$ cat config.mk
export PLATFORM = asap7
export DESIGN_NAME = ahb_cmd_arbiter
export DESIGN_NICKNAME = d
export VERILOG_FILES = /design/src/rtl/ahb_cmd_arbiter.sv
export SDC_FILE = /design/constraint.sdc
export NUM_CORES = 1
export LEC_CHECK = 0
export BUFFER_PORTS_ARGS = -buffer_cell BUFx2_ASAP7_75t_R
export CAP_MARGIN = 20
export CORE_ASPECT_RATIO = 0.6
export CORE_MARGIN = 2.5
export CORE_UTILIZATION = 44
export CORNER = WC
export CTS_BUF_LIST = BUFx4_ASAP7_75t_R
export DETAILED_ROUTE_END_ITERATION = 10
export PLACE_DENSITY = 0.9
export REMOVE_ABC_BUFFERS = 1
export SLEW_MARGIN = 15
export SYNTH_ARGS = -nofsm -noshare
export SYNTH_HDL_FRONTEND = slang
export SYNTH_SLANG_ARGS = --single-unit
$ cat constraint.sdc
# times in ps, capacitances in fF
create_clock -name hclk -period 730 [get_ports hclk]
set_clock_uncertainty 10 [all_clocks]
set_input_delay 0 -clock hclk [delete_from_list [all_inputs] [get_ports hclk]]
set_output_delay 0 -clock hclk [all_outputs]
set_load 0.5 [all_outputs]
$ cat src/rtl/ahb_cmd_arbiter.sv
// ---------------------------------------------------------------------------
// ahb_cmd_arbiter
//   Shares the single command/response port of an AHB master between
//   NUM_REQ requesters. Arbitration is round-robin. A grant is held for the
//   whole transaction: for writes until the master accepts the command, for
//   reads until the read data has been handed back to the issuing requester.
//
// Optional feature (compile-time macro AHB_ARB_RSP_TIMEOUT_EN):
//   Read-response watchdog. If the master does not return read data within
//   TIMEOUT_CYCLES cycles, the requester gets a one-cycle 32'hDEAD_BEEF
//   response, timeout_o pulses, and the arbiter returns to IDLE. Without the
//   macro there is no timer, timeout_o is tied low, and RSP waits forever.
//
// Ports:
//   hclk, hreset   clock, asynchronous active-high reset
//   req_*_i/o      per-requester command side (packed by requester index)
//   rsp_*          per-requester read-data side (rdata shared by all)
//   m_din_*, m_wr_en_o, m_rd_en_o, m_data_size_o, m_addr_o, m_wdata_o
//                  command port to the AHB master
//   m_dout_*, m_rdata_i
//                  read-data port from the AHB master
//   timeout_o      one-cycle watchdog pulse
// ---------------------------------------------------------------------------
module ahb_cmd_arbiter #(
  parameter int NUM_REQ        = 4,
  parameter int GNT_W          = (NUM_REQ > 1) ? $clog2(NUM_REQ) : 1,
  parameter int TIMEOUT_CYCLES = 256
) (
  input  logic                  hclk,
  input  logic                  hreset,
  input  logic [NUM_REQ-1:0]    req_vld_i,
  output logic [NUM_REQ-1:0]    req_rdy_o,
  input  logic [NUM_REQ-1:0]    req_wr_en_i,
  input  logic [NUM_REQ-1:0]    req_rd_en_i,
  input  logic [3*NUM_REQ-1:0]  req_size_i,
  input  logic [32*NUM_REQ-1:0] req_addr_i,
  input  logic [32*NUM_REQ-1:0] req_wdata_i,
  output logic [NUM_REQ-1:0]    rsp_vld_o,
  output logic [31:0]           rsp_rdata_o,
  input  logic [NUM_REQ-1:0]    rsp_rdy_i,
  output logic                  m_din_vld_o,
  input  logic                  m_din_rdy_i,
  output logic                  m_wr_en_o,
  output logic                  m_rd_en_o,
  output logic [2:0]            m_data_size_o,
  output logic [31:0]           m_addr_o,
  output logic [31:0]           m_wdata_o,
  input  logic                  m_dout_vld_i,
  input  logic [31:0]           m_rdata_i,
  output logic                  m_dout_rdy_o,
  output logic                  timeout_o
);

  localparam logic [1:0] ST_IDLE = 2'd0;
  localparam logic [1:0] ST_CMD  = 2'd1;
  localparam logic [1:0] ST_RSP  = 2'd2;

  logic [1:0]       state;
  logic [GNT_W-1:0] gnt_idx;
  logic [GNT_W-1:0] last_gnt;
  logic [GNT_W-1:0] pick_idx;
  logic             pick_found;
  logic             g_wr;
  logic             g_rd;
  logic             cmd_is_read;
  logic             rsp_hs;
  logic             rsp_abort;

  // Round-robin pick: first requesting index above last_gnt, wrapping.
  // NOTE: every variable written in an always_comb gets a default first,
  // otherwise an unassigned path infers a latch.
  always_comb begin
    pick_idx   = '0;
    pick_found = 1'b0;
    for (int k = 1; k <= NUM_REQ; k++) begin
      if (!pick_found && req_vld_i[(int'(last_gnt) + k) % NUM_REQ]) begin
        pick_found = 1'b1;
        pick_idx   = GNT_W'((int'(last_gnt) + k) % NUM_REQ);
      end
    end
  end

  assign g_wr        = req_wr_en_i[gnt_idx];
  assign g_rd        = req_rd_en_i[gnt_idx];
  // Write wins when a requester sets both enables.
  assign cmd_is_read = g_rd & ~g_wr;
  assign rsp_hs      = (state == ST_RSP) & m_dout_vld_i & rsp_rdy_i[gnt_idx];

`ifdef AHB_ARB_RSP_TIMEOUT_EN
  logic [15:0] timer;
  logic        timeout_hit;

  assign timeout_hit = (state == ST_RSP) & ~rsp_hs &
                       (timer == 16'(TIMEOUT_CYCLES - 1));
  assign rsp_abort   = timeout_hit;

  always_ff @(posedge hclk or posedge hreset) begin
    if (hreset) begin
      timer <= '0;
    end else if (state == ST_CMD && m_din_rdy_i && cmd_is_read) begin
      timer <= '0;
    end else if (state == ST_RSP && !rsp_hs) begin
      timer <= timer + 16'd1;
    end
  end
`else
  localparam int timeout_unused = TIMEOUT_CYCLES;
  assign rsp_abort = 1'b0;
`endif

  // NOTE: sequential state uses non-blocking assignments so every flop
  // samples the pre-edge values of the others.
  always_ff @(posedge hclk or posedge hreset) begin
    if (hreset) begin
      state    <= ST_IDLE;
      gnt_idx  <= '0;
      last_gnt <= GNT_W'(NUM_REQ - 1);
    end else begin
      case (state)
        ST_IDLE: begin
          if (pick_found) begin
            gnt_idx  <= pick_idx;
            last_gnt <= pick_idx;
            state    <= ST_CMD;
          end
        end
        ST_CMD: begin
          // Accept cycle always returns through IDLE: one bubble per transfer.
          if (m_din_rdy_i) state <= cmd_is_read ? ST_RSP : ST_IDLE;
        end
        ST_RSP: begin
          if (rsp_hs || rsp_abort) state <= ST_IDLE;
        end
        default: state <= ST_IDLE;
      endcase
    end
  end

  always_comb begin
    req_rdy_o     = '0;
    rsp_vld_o     = '0;
    rsp_rdata_o   = '0;
    m_din_vld_o   = 1'b0;
    m_wr_en_o     = 1'b0;
    m_rd_en_o     = 1'b0;
    m_data_size_o = '0;
    m_addr_o      = '0;
    m_wdata_o     = '0;
    m_dout_rdy_o  = 1'b1;  // drain stray master data outside RSP
    timeout_o     = 1'b0;
    case (state)
      ST_CMD: begin
        m_din_vld_o        = 1'b1;
        m_wr_en_o          = g_wr;
        m_rd_en_o          = cmd_is_read;
        m_data_size_o      = req_size_i[int'(gnt_idx)*3 +: 3];
        m_addr_o           = req_addr_i[int'(gnt_idx)*32 +: 32];
        m_wdata_o          = req_wdata_i[int'(gnt_idx)*32 +: 32];
        req_rdy_o[gnt_idx] = m_din_rdy_i;
      end
      ST_RSP: begin
        rsp_vld_o[gnt_idx] = m_dout_vld_i;
        rsp_rdata_o        = m_rdata_i;
        m_dout_rdy_o       = rsp_rdy_i[gnt_idx];
`ifdef AHB_ARB_RSP_TIMEOUT_EN
        if (timeout_hit) begin
          rsp_vld_o[gnt_idx] = 1'b1;
          rsp_rdata_o        = 32'hDEAD_BEEF;
          timeout_o          = 1'b1;
        end
`endif
      end
      default: ;
    endcase
  end

endmodule
==> metrics <==
area of the mapped netlist=59.1 um2; DR WL/cell=2.97 um; Synth area leader=AND2x2; Layout Nets=1291; Final Util=0.660; Max FO, Critical Path=146; RSZ-0062 raised after global routing=no; pre-CTS setup slack=254 ps; WL M4=790 um; GRT Util Overall=0.124; r2r worst-path depth=6; largest net degree at the start of global routing=147; initial core utilization=0.459; worst hold stages=4; H-tree lvl count=1; Rows=32; final setup fails=0; drt total wl=3.07 mm; commonest cells after routing, fill and taps aside=BUFx2 (440), AND2x2 (142), AO21x1 (141); root buffer cell=BUFx4; total power divided by cell area=5850 mW/mm2; critical path launch point type=flip-flop; Setup Fix Bufs, Post-CTS=0; n_diodes=0; clk slew on worst S/H paths=17 ps; Yosys reg bits=6; Port-buffer cells=430; CTS Buf Count=3; leakage power=1150 nW; Ports=432; top cell type's share of synthesized area=0.210; syn_area_per_cell=0.0923 um2; count of cell types in the netlist=26; Die Wd=20.0 um; Async S/R FF share, synth=1.00; ranking of synthesized cells by area=AND2x2 (21%), AO21x1 (21%), OA211x2 (14%), OR2x2 (10%), BUFx3 (9.6%); Detail Route Antenna Nets=0; post-synthesis cell count=640; grt ovf=0; area share of fa/ha/maj cells after synthesis=0; ratio of cells with drive above 1 in the final layout=0.764; Die Y=14.0 um; worst hold-check path type=input port to flip-flop; M2 WL=847 um; WS Path Type=flip-flop to primary output; fin crit period=575 ps; synthesis-to-finish area growth=43.9%; fin crit share=0.788; final hold violation count=0; first-pass GRT wire length=4.21 mm; CP Capture Type=primary output; Placer Congestion=0.595; fmax=1740 MHz; post-DP HPWL=2.63 mm; Data arrival, critical path=565 ps; Max-cap violations=0; Core Area=129 um2; CP required=720 ps; compound-cell area share of the yosys netlist=0.379; number of global-route vias before repair=6385; Worst-Skew Late Latency=64 ps; initial drt markers=267; max-slew violations=0; Final Worst Setup Slack=155 ps; Top FF cell, synth=DFFASRHQNx1; TritonRoute pass-1 iters=4; Via Count=7223; DRC=0; post-synthesis simple-gate area fraction=0.391; Max rail drop VDD=2880 uV; Least-Margin Pin Slew=308 ps; clk buf depth=2; synth warn=1; Slew HR=0.0381; post-synthesis xor/xnor area fraction=0; DIE AREA=279 um2; CTS sink count=6; outcome=finished clean; post-synthesis sequential area ratio=0.0385; TritonCTS clock tree=done; M3 WL=1.08 mm; Via density=6.99; commonest non-fill, non-tap cell in the layout=BUFx2; largest family of logic cells by synthesized area=simple AND/OR/NAND/NOR gates
==> final cells by class <==
class	count	area (um2)
clock buffers	3	0.306
fillers	656	43.8
inverters	13	0.656
multi-input cells	490	45.5
flip-flops and latches	6	2.27
well taps	64	1.87
tie cells	7	0.306
repair buffers	450	34.1
==> synth_stat cells, types with 2 or more instances <==
library cell and count:
AND4x1 6, BUFx2 60, OR2x2 69, OR4x1 2
AND3x1 38, AOI21x1 3, OA21x2 4, BUFx6f 3
DFFASRHQNx1 6, BUFx3 65, AND2x2 142, OA211x2 69
OAI21x1 6, INVx1 12, NOR2x1 4, AO21x1 141
==> worst max-delay path, stage by stage, from the launching register on <==
cell and delay (ps):
DFFASRHQNx1 115, BUFx6f 84, AND2x2 81, AO21x1 35, OR2x2 35, OA211x2 51
BUFx2 34
==> state kept, by name (all words and copies together) (netlist names) <==
register	cells
gnt_idx	2
last_gnt	2
state	2
==> metrics by stage <==
stage	std cells	TNS, ps	cell area [um2]	hold slack, ps	power, mW
after floorplan	516	-39103	48.7	-17.0	0.367
after global placement	1018	0	82.7	15.0	0.469
after detailed placement	1018	0	82.7	15.5	0.473
after CTS	1027	0	83.4	6.41	0.482
after global routing	1033	0	85.0	8.93	0.520
final	1033	0	85.0	7.34	0.497
==> power by group <==
part / switching [mW] / total (mW) / internal, mW
combinational: 0.195 / 0.471 / 0.275
clock: 0.00262 / 0.00835 / 0.00573
sequential: 0.00427 / 0.0175 / 0.0132
==> per-layer routing <==
| metal | up-vias | GRT usage |
|---|---|---|
| M1 | 2784 | - |
| M2 | 3461 | 0.208 |
| M3 | 756 | 0.195 |
| M6 | 0 | 0 |
| M5 | 2 | 0.0763 |
| M7 | - | 0 |
| M4 | 220 | 0.143 |
==> repair_timing <==
action | in CTS | in global routing
hold buffers | 6 | 0
gates resized for setup | 0 | 0
endpoints found under the hold margin | 9 | 0
==> kinds of logic (layout without fill, tap and decap cells) <==
group,after synthesis,count (layout)
and+or+nand+nor,263,263
other,2,7
AOI/OAI and AO/OA,227,227
DFF,6,6
buffers and inverters,142,466
==> final timing paths <==
kind | from | to | slack (ps)
setup reg to reg | gnt_idx[0]$_DFFE_PP0P_ | state[1]$_DFFE_PP0P_ | 266
hold reg to reg | last_gnt[0]$_DFFE_PP1P_ | last_gnt[0]$_DFFE_PP1P_ | 87
setup / recovery | gnt_idx[0]$_DFFE_PP0P_ | m_addr_o[26] | 155
hold / removal | req_vld_i[1] | gnt_idx[1]$_DFFE_PP0P_ | 7
max in group asynchronous | hreset | gnt_idx[1]$_DFFE_PP0P_ | 630
min in group asynchronous | hreset | last_gnt[0]$_DFFE_PP1P_ | 15
Note: power is estimated with default switching activity, not from simulation.
